**src/rtl/alarm_tone_driver.sv**
```systemverilog
// Alarm buzzer driver: beeps a square-wave tone in an on/off cadence while the alarm request is high.
// Optional ALARM_TWO_TONE_EN: odd beats use a doubled tone half-period (warble).
module alarm_tone_driver #(
    parameter int TONE_DIV      = 10_000,
    parameter int CADENCE_CYC   = 4_000_000,
    parameter int TIMEOUT_BEATS = 50,
    parameter int DEBOUNCE_CYC  = 200_000
) (
    input  logic clk,
    input  logic rst_n,
    input  logic alarm_in,
    input  logic stop_btn,
    output logic tone_out,
    output logic ringing
);

    // state    | meaning
    // IDLE     | no alarm request, buzzer quiet
    // RING     | beeping in on/off cadence
    // SILENCED | request still high but stopped by button or timeout

`ifdef ALARM_TWO_TONE_EN
    localparam int TONE_MAX = 2 * TONE_DIV;
`else
    localparam int TONE_MAX = TONE_DIV;
`endif
    localparam int TONE_W = (TONE_MAX > 1) ? $clog2(TONE_MAX) : 1;
    localparam int CAD_W  = (CADENCE_CYC > 1) ? $clog2(CADENCE_CYC) : 1;
    localparam int DEB_W  = (DEBOUNCE_CYC > 1) ? $clog2(DEBOUNCE_CYC) : 1;
    localparam int BEAT_W = $clog2(TIMEOUT_BEATS) + 1;

    localparam logic [CAD_W-1:0]  CAD_LAST  = CAD_W'(CADENCE_CYC - 1);
    localparam logic [DEB_W-1:0]  DEB_LAST  = DEB_W'(DEBOUNCE_CYC - 1);
    localparam logic [BEAT_W-1:0] BEAT_LAST = BEAT_W'(TIMEOUT_BEATS - 1);
    localparam logic [BEAT_W-1:0] BEAT_SAT  = '1;

    typedef enum logic [1:0] {
        IDLE     = 2'd0,
        RING     = 2'd1,
        SILENCED = 2'd2
    } state_t;

    state_t state, state_nx;

    logic alarm_s1, alarm_s2, alarm_d;
    logic stop_s1, stop_s2, stop_db, stop_db_d;
    logic [DEB_W-1:0]  deb_cnt;
    logic [CAD_W-1:0]  cad_cnt;
    logic [BEAT_W-1:0] beat_cnt;
    logic [TONE_W-1:0] tone_cnt;
    logic [TONE_W-1:0] tone_last;
    logic off_half;

    logic alarm_rise, stop_press, cad_wrap, timeout;

    always_ff @(posedge clk or negedge rst_n) begin
        if (!rst_n) begin
            alarm_s1  <= 1'b0;
            alarm_s2  <= 1'b0;
            alarm_d   <= 1'b0;
            stop_s1   <= 1'b0;
            stop_s2   <= 1'b0;
            stop_db   <= 1'b0;
            stop_db_d <= 1'b0;
            deb_cnt   <= '0;
        end else begin
            alarm_s1  <= alarm_in;
            alarm_s2  <= alarm_s1;
            alarm_d   <= alarm_s2;
            stop_s1   <= stop_btn;
            stop_s2   <= stop_s1;
            stop_db_d <= stop_db;
            // debounced level follows only after DEBOUNCE_CYC consecutive differing samples
            if (stop_s2 == stop_db) begin
                deb_cnt <= '0;
            end else if (deb_cnt == DEB_LAST) begin
                stop_db <= stop_s2;
                deb_cnt <= '0;
            end else begin
                deb_cnt <= deb_cnt + 1'b1;
            end
        end
    end

    assign alarm_rise = alarm_s2 & ~alarm_d;
    assign stop_press = stop_db & ~stop_db_d;
    assign cad_wrap   = (cad_cnt == CAD_LAST);
    assign timeout    = cad_wrap & off_half & (beat_cnt == BEAT_LAST);

`ifdef ALARM_TWO_TONE_EN
    assign tone_last = beat_cnt[0] ? TONE_W'(2 * TONE_DIV - 1) : TONE_W'(TONE_DIV - 1);
`else
    assign tone_last = TONE_W'(TONE_DIV - 1);
`endif

    always_ff @(posedge clk or negedge rst_n) begin
        if (!rst_n) begin
            state <= IDLE;
        end else begin
            state <= state_nx;
        end
    end

    always_comb begin
        state_nx = state;
        case (state)
            IDLE: begin
                if (alarm_rise) state_nx = RING;
            end
            RING: begin
                if (!alarm_s2) state_nx = IDLE;
                else if (stop_press || timeout) state_nx = SILENCED;
            end
            SILENCED: begin
                if (!alarm_s2) state_nx = IDLE;
            end
            default: state_nx = IDLE;
        endcase
    end

    always_ff @(posedge clk or negedge rst_n) begin
        if (!rst_n) begin
            ringing  <= 1'b0;
            tone_out <= 1'b0;
            cad_cnt  <= '0;
            beat_cnt <= '0;
            tone_cnt <= '0;
            off_half <= 1'b0;
        end else begin
            ringing <= (state_nx == RING);
            // everything held cleared outside RING, which also gives a clean start on entry
            if (state != RING || state_nx != RING) begin
                cad_cnt  <= '0;
                beat_cnt <= '0;
                tone_cnt <= '0;
                off_half <= 1'b0;
                tone_out <= 1'b0;
            end else if (cad_wrap) begin
                cad_cnt  <= '0;
                off_half <= ~off_half;
                if (off_half && beat_cnt != BEAT_SAT) beat_cnt <= beat_cnt + 1'b1;
                tone_cnt <= '0;
                tone_out <= 1'b0;
            end else begin
                cad_cnt <= cad_cnt + 1'b1;
                if (!off_half) begin
                    if (tone_cnt == tone_last) begin
                        tone_cnt <= '0;
                        tone_out <= ~tone_out;
                    end else begin
                        tone_cnt <= tone_cnt + 1'b1;
                    end
                end
            end
        end
    end

endmodule

```
**config.mk**
```make
export PLATFORM = ihp-sg13g2
export DESIGN_NAME = alarm_tone_driver
export DESIGN_NICKNAME = d
export VERILOG_FILES = /design/src/rtl/alarm_tone_driver.sv
export SDC_FILE = /design/constraint.sdc
export NUM_CORES = 1
export LEC_CHECK = 0
export BUFFER_PORTS_ARGS = -buffer_cell sg13g2_buf_4
export CORE_ASPECT_RATIO = 0.8
export CORE_MARGIN = 18
export CORE_UTILIZATION = 30
export DETAILED_ROUTE_END_ITERATION = 8
export SLEW_MARGIN = 40
export SYNTH_ARGS = -nofsm -noshare
export SYNTH_HDL_FRONTEND = slang
export SYNTH_SLANG_ARGS = --single-unit
```
**constraint.sdc**
```tcl
create_clock -name clk -period 2.4 [get_ports clk]
set_input_delay 0.24 -clock clk [delete_from_list [all_inputs] [get_ports clk]]
set_output_delay 0.24 -clock clk [all_outputs]
set_load 0.005 [all_outputs]
```
==> results of run 1 <==
[per-layer routing]
layer,wire length (um),share of wire,track usage
Metal2,4485,0.52,0.09528
Metal5,0,0,0
Metal4,84,0.0098,0
Metal3,4011,0.47,0.06694
[report_power, final]
| part | switching (mW) | internal (mW) |
|---|---|---|
| combinational | 0.0336 | 0.0157 |
| clock | 0.416 | 1.01 |
| sequential | 0.00801 | 1.64 |
[cells in the mapped netlist (all sizes together) (6+ instances only)]
cell type   n
inv        13
nor4        6
a21oi       6
o21ai       7
dfrbpq     72
nand4      18
nor2       64
xnor2      20
xor2       32
and4        7
nor3       15
nand2      23
nand3      14
and2        6
[through the flow]
step           total power, mW  hold WS, ns  std cells  cell area (um2)
2_1_floorplan            1.676       0.1836        332             6115
3_3_place_gp             1.707       0.1850        350             6280
3_5_place_dp             1.708       0.1855        350             6280
4_1_cts                  3.143      0.01681        375             7073
5_1_grt                  3.196     0.003839        375             7073
6_report                 3.116      0.03565        375             7073
[cells by family (layout without fill, tap and decap cells)]
family                 count (synthesis)  count (layout)
AND/OR/NAND/NOR                      173             173
flip-flops                            72              72
XOR/XNOR                              52              52
buffers and inverters                 18              61
AO/OA/AOI/OAI                         16              16
multiplexers                           1               1
[flip-flops by register name, indices dropped and copies added, names as in the netlist]
signal,flops
state,2
off_half,1
tone_cnt,14
stop_s2,1
alarm_d,1
stop_db,1
stop_db_d,1
cad_cnt,22
stop_s1,1
alarm_s1,1
beat_cnt,7
tone_out,1
alarm_s2,1
deb_cnt,18
[worst reg2reg max path, stage by stage, from the launching register on]
cell and delay (ns):
dfrbpq_1 0.23, nand4_1 0.31, nor2_2 0.18, nand4_1 0.30, o21ai_1 0.29, buf_1 0.20, buf_1 0.17, a221oi_1 0.06
[path summary, 6_finish.rpt]
check | slack (ns) | from | cells past startpoint | end
max in group asynchronous | 1.52 | rst_n | 4 | deb_cnt[4]
min | 0.04 | stop_btn | 1 | stop_s1
min reg2reg | 0.20 | stop_s1 | 0 | stop_s2
min in group asynchronous | 0.16 | rst_n | 1 | cad_cnt[6]
max | 0.52 | cad_cnt[0] | 7 | beat_cnt[3]
max reg2reg | 0.52 | cad_cnt[0] | 7 | beat_cnt[3]
[layout make-up]
| class | count | area (um2) |
|---|---|---|
| Sequential cell | 72 | 3527 |
| Inverter | 13 | 70.76 |
| Clock buffer | 17 | 749.3 |
| Clock inverter | 8 | 43.55 |
| Multi-Input combinational cell | 242 | 2478 |
| Timing Repair Buffer | 23 | 203.2 |
| Fill cell | 1250 | 12810 |
==> impl.org, run 1 <==
** Outcome
- Result of the run :: finished with violations
- Violations in the final reports :: max-fanout violations

** Die
- Number of placement rows :: 33
- 6 I/O pins were placed.
- Die Span X :: 195.6 um
- Floorplan core area :: 0.01988 mm2
- The die is 163.7 um tall.
- The initial utilization of the core area, before any placement, comes to 0.3076.
- The die covers 0.03202 mm2.
- Number of tap instances :: 0

** Critical path
- In this run the worst path has a maximum fanout of 7.
- On the critical path the largest part of the delay comes from simple AND/OR/NAND/NOR gates.
- The critical path is of the reg2reg type.
- The worst setup path is captured at a register.
- For the worst setup path, the data required time is 2.56 ns.
- Worst path buffer plus inverter count :: 2
- Slowest stage cell on the critical path :: nand4_1
- Max stage delay on crit path :: 0.31 ns
- Kind of start point of the critical path :: register
- Walking the worst path, the cells encountered are nand4_1 -> nor2_2 -> nand4_1 -> o21ai_1 -> buf_1 -> buf_1 -> a221oi_1.
- Data arrival time at the worst-slack endpoint :: 2.04 ns

** Logic synthesis
- Mapped Nets :: 336
- Library cells used by synthesis :: 26
- Simple-gate share of the synthesized area :: 0.2525
- Yosys attributes the largest share of cell area to dfrbpq_1 (58%), xor2_1 (7.6%), nor2_1 (7.5%), xnor2_1 (4.7%), nand4_1 (3.2%).
- Number of warnings issued by yosys :: 1
- The fraction of the mapped netlist area in compound gates was 0.02641.
- The share of synthesized area in the top cell type comes to 0.5769.
- In this run, synthesis produced a sequential element count of 72.
- Flip-flop cell with the highest count after synthesis :: dfrbpq_1
- Of the synthesized area, sequential elements account for 0.5769.
- Area leader, netlist :: dfrbpq_1
- Of the total synthesized cell area, the portion taken by XOR and XNOR cells is 0.1234.
- Share of synthesized area spent on multiplexers :: 0.002967
- A synthesized cell averages 18.42 um2.
- After synthesis, the largest family of logic cells by area is simple AND/OR/NAND/NOR gates.
- Post-Syn Instances :: 332
- Post-Syn Area :: 0.006115 mm2

** STA
- Worst slew margin relative to its limit :: 0.7889
- Final cycle utilization of the critical path :: 0.7849
- Setup repair after global routing left no endpoint under its margin.
- The routed design could run at a clock period as short as 1.884 ns.
- The final number of max-transition violations was 0.
- For this run, the top clock speed supported by timing is 530.9 MHz.
- The max-fanout violation count is 1.
- Final number of hold-violating endpoints :: 0
- Setup ws final :: 0.5163 ns
- Setup total negative slack on the finished layout was measured at 0 ns.
- Final setup violation count :: 0
- At the pin with the least slew margin, the transition time is 0.5292 ns.
- For the final database, setup skew stands at 0.004601 ns.

** Flow run
- Max-cap violations in this run came to 0.

** Finish
- The area growth from synthesis to layout is 15.67%.
- Most used cells in the layout excluding fill and tap cells :: dfrbpq_1 (72), nor2_1 (63), xor2_1 (32)
- Of the cells placed in the final design, the portion with a size suffix greater than 1 is 0.06400.
- Final layout net count :: 373
- Diode count :: 0
- Once layout is complete, the utilization of the core stands at 0.3558.
- Most common cell after layout, fill and taps aside :: dfrbpq_1

** Detailed routing
- Using the TritonRoute via totals, the vias-per-cell ratio works out to 6.309.
- The detailed router placed 2366 vias in this run.
- Drt wl/cell :: 22.88 um
- Post-route DRC :: 0
- Detailed Route Iter0 Violations :: 106
- Once detail routing completed, the nets flagged for antenna violations numbered 0.
- Routed Wire Length :: 8581 um
- DR pass1 iterations :: 4

** Placed design
- The HPWL after detailed placement is 6025 um.
- Weighted congestion reported at the end of routability-driven placement :: 0.4521
- During placement, the flow inserted port buffers numbering 5.
- DP Worst Slack :: 0.4970 ns

** Clocking
- Max Buffers Root-to-Sink :: 2
- CTS saw 72 sinks.
- The number of clock buffers added by TritonCTS is 17.
- Count of hold-fix buffers inserted at cts :: 0
- Root buffer cell :: buf_8
- CTS resizes :: 0
- Clock-pin slew was measured on the worst setup and hold paths at 0.03 ns.
- In this run the number of H-tree levels came out at 4.
- TritonCTS clock tree :: done
- Post-CTS setup buffer count :: 0
- Worst-Skew Late Latency :: 0.29 ns

** Power and ir drop
- VDD sags by at most 0.01434 V.
- Lkg Pwr :: 836.2 nW
- Power per cell area :: 440.6 mW/mm2

** Worst hold path
- The tightest min-delay check is of the in2reg type.

** Global route
- Global routing finished with a remaining overflow of 0.
- Largest net degree at the start of global routing :: 17
- Total global routing track utilization :: 0.03967
- The number of antenna violations at the first check in global routing is 0.
- Global-route wire length before repair :: 14640 um
- Vias in the first global route :: 2541
(Power assumes the default switching activity.)
==> run 2: changes to the inputs <==
ABC_AREA = 1   (was not set)
clock period = 1.9 ns   (was 2.4 ns; I/O delays follow)
==> impl.org, run 2 <==
** Outcome
- The run finished, with violations left.
- The final reports fail on max-fanout violations, negative setup slack.

** Die
- The number of tapcells came to 0 (unchanged).
- Die Span X :: 193.6 um (-1.0%)
- Initial core utilization :: 0.3044 (-0.003174)
- Number of placement rows :: 33 (unchanged)
- The die extent in y was 162.1 um (-0.99%).
- Die ar. :: 0.03138 mm2 (-2.0%)
- The boundary pin count is 6 (unchanged).
- Floorplan core area :: 0.01958 mm2 (-1.5%)

** Critical path
- Cell repeated most along the worst path :: nor3_2
- Sequence of cells on the critical path :: nand2_2 -> nor3_2 -> nand4_1 -> nor3_2 -> nand4_1 -> buf_2 -> nor3_2 -> nand4_1 -> buf_2 -> nor3_2 -> nand3_1 -> nand2b_2 -> nor2b_2
- The critical path data arrival time was 2.10 ns (+0.06 ns).
- The critical path required time is 2.07 ns (-0.49 ns).
- STA classifies the critical path startpoint as a register.
- The maximum single-stage delay on the critical path was 0.19 ns (-0.12 ns).
- Family with the most delay on the worst path :: simple AND/OR/NAND/NOR gates
- Crit Path Class :: reg2reg
- The number of buffers and inverters on the critical path is 2 (unchanged).
- Slowest stage cell on the critical path :: dfrbpq_2
- Crit path max fanout :: 4 (-3)
- Setup slack of the most critical reg-to-reg path :: -0.02 ns (-0.54 ns)
- STA classifies the critical path endpoint as a register.

** Logic synthesis
- Area share of the leading cell type in the synthesized netlist :: 0.5918 (+0.01493)
- Synth top area cells :: dfrbpq_1 (59%), nor2_1 (8.0%), nor3_1 (7.9%), inv_1 (4.9%), nand2_1 (4.3%)
- The count of cell types in the netlist is 27 (+3.8%).
- The average instance area after synthesis came to 16.24 um2 (-12%).
- In the synthesized netlist, the cells that appear most often are dfrbpq_1 (72), nor2_1 (66), inv_1 (54), nor3_1 (52), nand2_1 (35).
- The post-synthesis instance total came to 367 (+11%).
- The post-synthesis sequential element count came to 72 (unchanged).
- Mapped Nets :: 371 (+10%)
- Share of synthesized area occupied by flip-flops and latches :: 0.5918 (+0.01493)
- Most repeated cell in the gate-level netlist after synthesis :: dfrbpq_1
- Flip-flop cell with the highest count after synthesis :: dfrbpq_1
- Area leader, netlist :: dfrbpq_1
- Number of warnings issued by yosys :: 1 (unchanged)
- Post-Syn Area :: 0.005960 mm2 (-2.5%)

** Detailed routing
- The remaining design rule violation count came to 0 (unchanged).
- Via count normalized by instance count :: 5.836 (-7.5%)
- The routed wire length on Metal4 came to 107 um (+27%).
- After detailed routing, no signal wire sits above Metal4.
- Detailed Route Iter0 Violations :: 96 (-9.4%)
- WL Metal2 :: 4481 um (about the same)
- The detailed-routing iteration count for the pre-antenna-repair pass is 4 (unchanged).
- DRT antenna net count :: 0 (unchanged)
- The routed wire length on Metal3 is 3917 um (-2.3%).
- The mean routed wirelength per cell came to 19.42 um (-15%).
- Detailed-route via count :: 2556 (+8.0%)
- The final routed wirelength across all metal layers is 8506 um (-0.87%).

** Clocking
- The source-to-sink clock delay at the later pin of the worst-skew pair was 0.30 ns (about the same).
- Count of H-tree levels built during CTS :: 4 (unchanged)
- The root buffer cell chosen for the clock tree is buf_8.
- Number of buffers created by CTS :: 17 (unchanged)
- TritonCTS built the clock tree.
- Clk slew on worst S/H paths :: 0.03 ns (about the same)
- The TritonCTS sink count came to 72 (unchanged).
- The buffer depth of the longest clock path came to 2 (unchanged).

** Power and ir drop
- Combinational group share of total power :: 0.020 (+0.004)
- The switching portion of total power was 0.1434 (-0.003518).
- Power per cell area :: 544.9 mW/mm2 (+24%)
- The total internal power is 3.367 mW (+27%).
- Clock power share :: 0.452 (-0.005)
- The leakage power total was 810.1 nW (-3.1%).
- The total power consumption of the routed design was 3.932 mW (+26%).
- The maximum ir drop on the vdd rail is 0.005179 V (-64%).
- The power spent charging and discharging nets is 0.5640 mW (+23%).
- Sequential power share :: 0.528 (about the same)

** Finish
- The post-route non-filler standard cell count is 438 (+17%).
- Final layout net count :: 436 (+17%)
- Compared with the post-synthesis result, the final layout area differs by 21.07%.
- Diode count :: 0 (unchanged)
- The number of flip-flops under the largest register name is 22 (unchanged).
- Biggest regs :: cad_cnt (22), deb_cnt (18), tone_cnt (14)
- The share of the core filled with cells in the final layout came to 0.3685 (+0.01276).
- Leaving out fill and tap cells, the most frequent cell in the layout is dfrbpq_1.
- Most used cells in the layout excluding fill and tap cells :: dfrbpq_1 (71), nor2_1 (65), inv_1 (61)
- Counting flops per register, the top entry is cad_cnt.
- The layout cell share with drive strength beyond 1 was 0.1347 (+0.07070).

** Placed design
- The number of port buffers was 5 (unchanged).
- Weighted congestion reported at the end of routability-driven placement :: 0.4610 (+2.0%)
- The estimated wirelength of the detail-placed design was 5917 um (-1.8%).
- The cell total after placement came to 386 (+10%).

** STA
- The count of endpoints failing hold in the final timing report is 0 (unchanged).
- The maximum clock frequency was 519.7 MHz (-2.1%).
- Unrepaired setup endpoints after global routing :: yes
- Final cycle utilization of the critical path :: 1.013 (+0.2279)
- The worst setup slack after layout was -0.02437 ns (-0.5406 ns).
- The max-fanout violation count is 1 (unchanged).
- Tightest Pin Transition :: 0.2277 ns (-0.3015 ns)
- Final setup violation count :: 1 (+1)
- Max-slew violation count :: 0 (unchanged)
- The worst setup skew after layout was 0.02798 ns (+0.02338 ns).
- Worst slew margin relative to its limit :: 0.9092 (+0.1202)
- Crit path time final :: 1.924 ns (+0.04064 ns)
- Setup total negative slack :: -0.02437 ns (-0.02437 ns)

** Global route
- Global-route wire length before repair :: 14420 um (-1.5%)
- The pin count of the biggest net entering global routing is 17 (unchanged).
- Total global routing track utilization :: 0.03950 (-0.0001724)
- The number of antenna violations at the first check in global routing came to 0 (unchanged).
- Vias in the first global route :: 2610 (+2.7%)
- Global route total overflow :: 0 (unchanged)

** Flow run
- Max-cap viol count :: 0 (unchanged)

** Worst hold path
- Type of the tightest min-delay check :: in2async
## run 2: cell types whose count changed after synthesis, sizes merged, moves of 8 or more
cell   before  now
inv        13   54
nor2b       3   15
xor2       32    1
nand2      23   37
xnor2      20    3
nand4      18    9
a21oi       6   14
nor3       15   56
## run 2: layer usage
| metal | vias up | track usage |
|---|---|---|
| Metal4 | 0 | 0.0002825 |
| Metal5 | - | 0 |
| Metal3 | 24 | 0.06875 |
| Metal2 | 1148 | 0.09096 |
| Metal1 | 1384 | - |
## run 2: worst paths after layout
kind	startpoint	to	depth (start not counted)
setup / recovery	cad_cnt[0]	cad_cnt[21]	13
hold / removal	rst_n	tone_cnt[6]	1
setup reg to reg	cad_cnt[0]	cad_cnt[21]	13
hold reg to reg	alarm_s1	alarm_s2	0
max in group asynchronous	rst_n	cad_cnt[0]	4
min in group clk	alarm_s1	alarm_s2	0
## run 2: layout make-up
type                            instances  area, um2
Clock inverter                          8      43.55
Multi-Input combinational cell        235       2143
Fill cell                            1239      12360
Timing Repair Buffer                   52      455.4
Clock buffer                           17      749.3
Inverter                               54      295.7
Sequential cell                        72       3529
## run 2: power groups by stage
stage	registers [mW]	clock network [mW]	logic [mW]
after detailed placement	2.09	0	0.0714
after global routing	2.08	1.88	0.0883
after global placement	2.09	0	0.0700
after floorplan	2.09	0	0.0293
after CTS	2.08	1.81	0.0743
final	2.08	1.78	0.0775
## run 2: worst reg2reg max path, stage delays in order (launching register included)
cell      delay, ns
dfrbpq_2       0.19
nand2_2        0.07
nor3_2         0.12
nand4_1        0.19
nor3_2         0.19
nand4_1        0.12
buf_2          0.12
nor3_2         0.12
nand4_1        0.12
buf_2          0.12
nor3_2         0.16
nand3_1        0.15
nand2b_2       0.05
nor2b_2        0.09
## run 2: timing repair
| item | in CTS | in global routing |
|---|---|---|
| hold endpoints to repair | 2 | 0 |
| pin swaps | 2 | 14 |
| setup endpoints to repair | 3 | 27 |
| setup buffers | 2 | 23 |
| resized for setup | 1 | 17 |
| hold buffers | 2 | 0 |
## run 2: through the flow
stage	setup slack, ns	instance area, um2	hold slack [ns]
floorplan	0.2451	5960	0.1836
global placement	-0.0008427	6118	0.1841
detailed placement	-0.03244	6118	0.1842
CTS	0.006299	6962	0.09772
global route	-0.2133	7216	0.1138
finish	-0.02437	7216	0.1121
## run 2: cell families after synthesis
family / share of synthesized area
flip-flops: 0.5918
XOR/XNOR: 0.009741
AO/OA/AOI/OAI: 0.03683
AND/OR/NAND/NOR: 0.3017
buffers and inverters: 0.05997
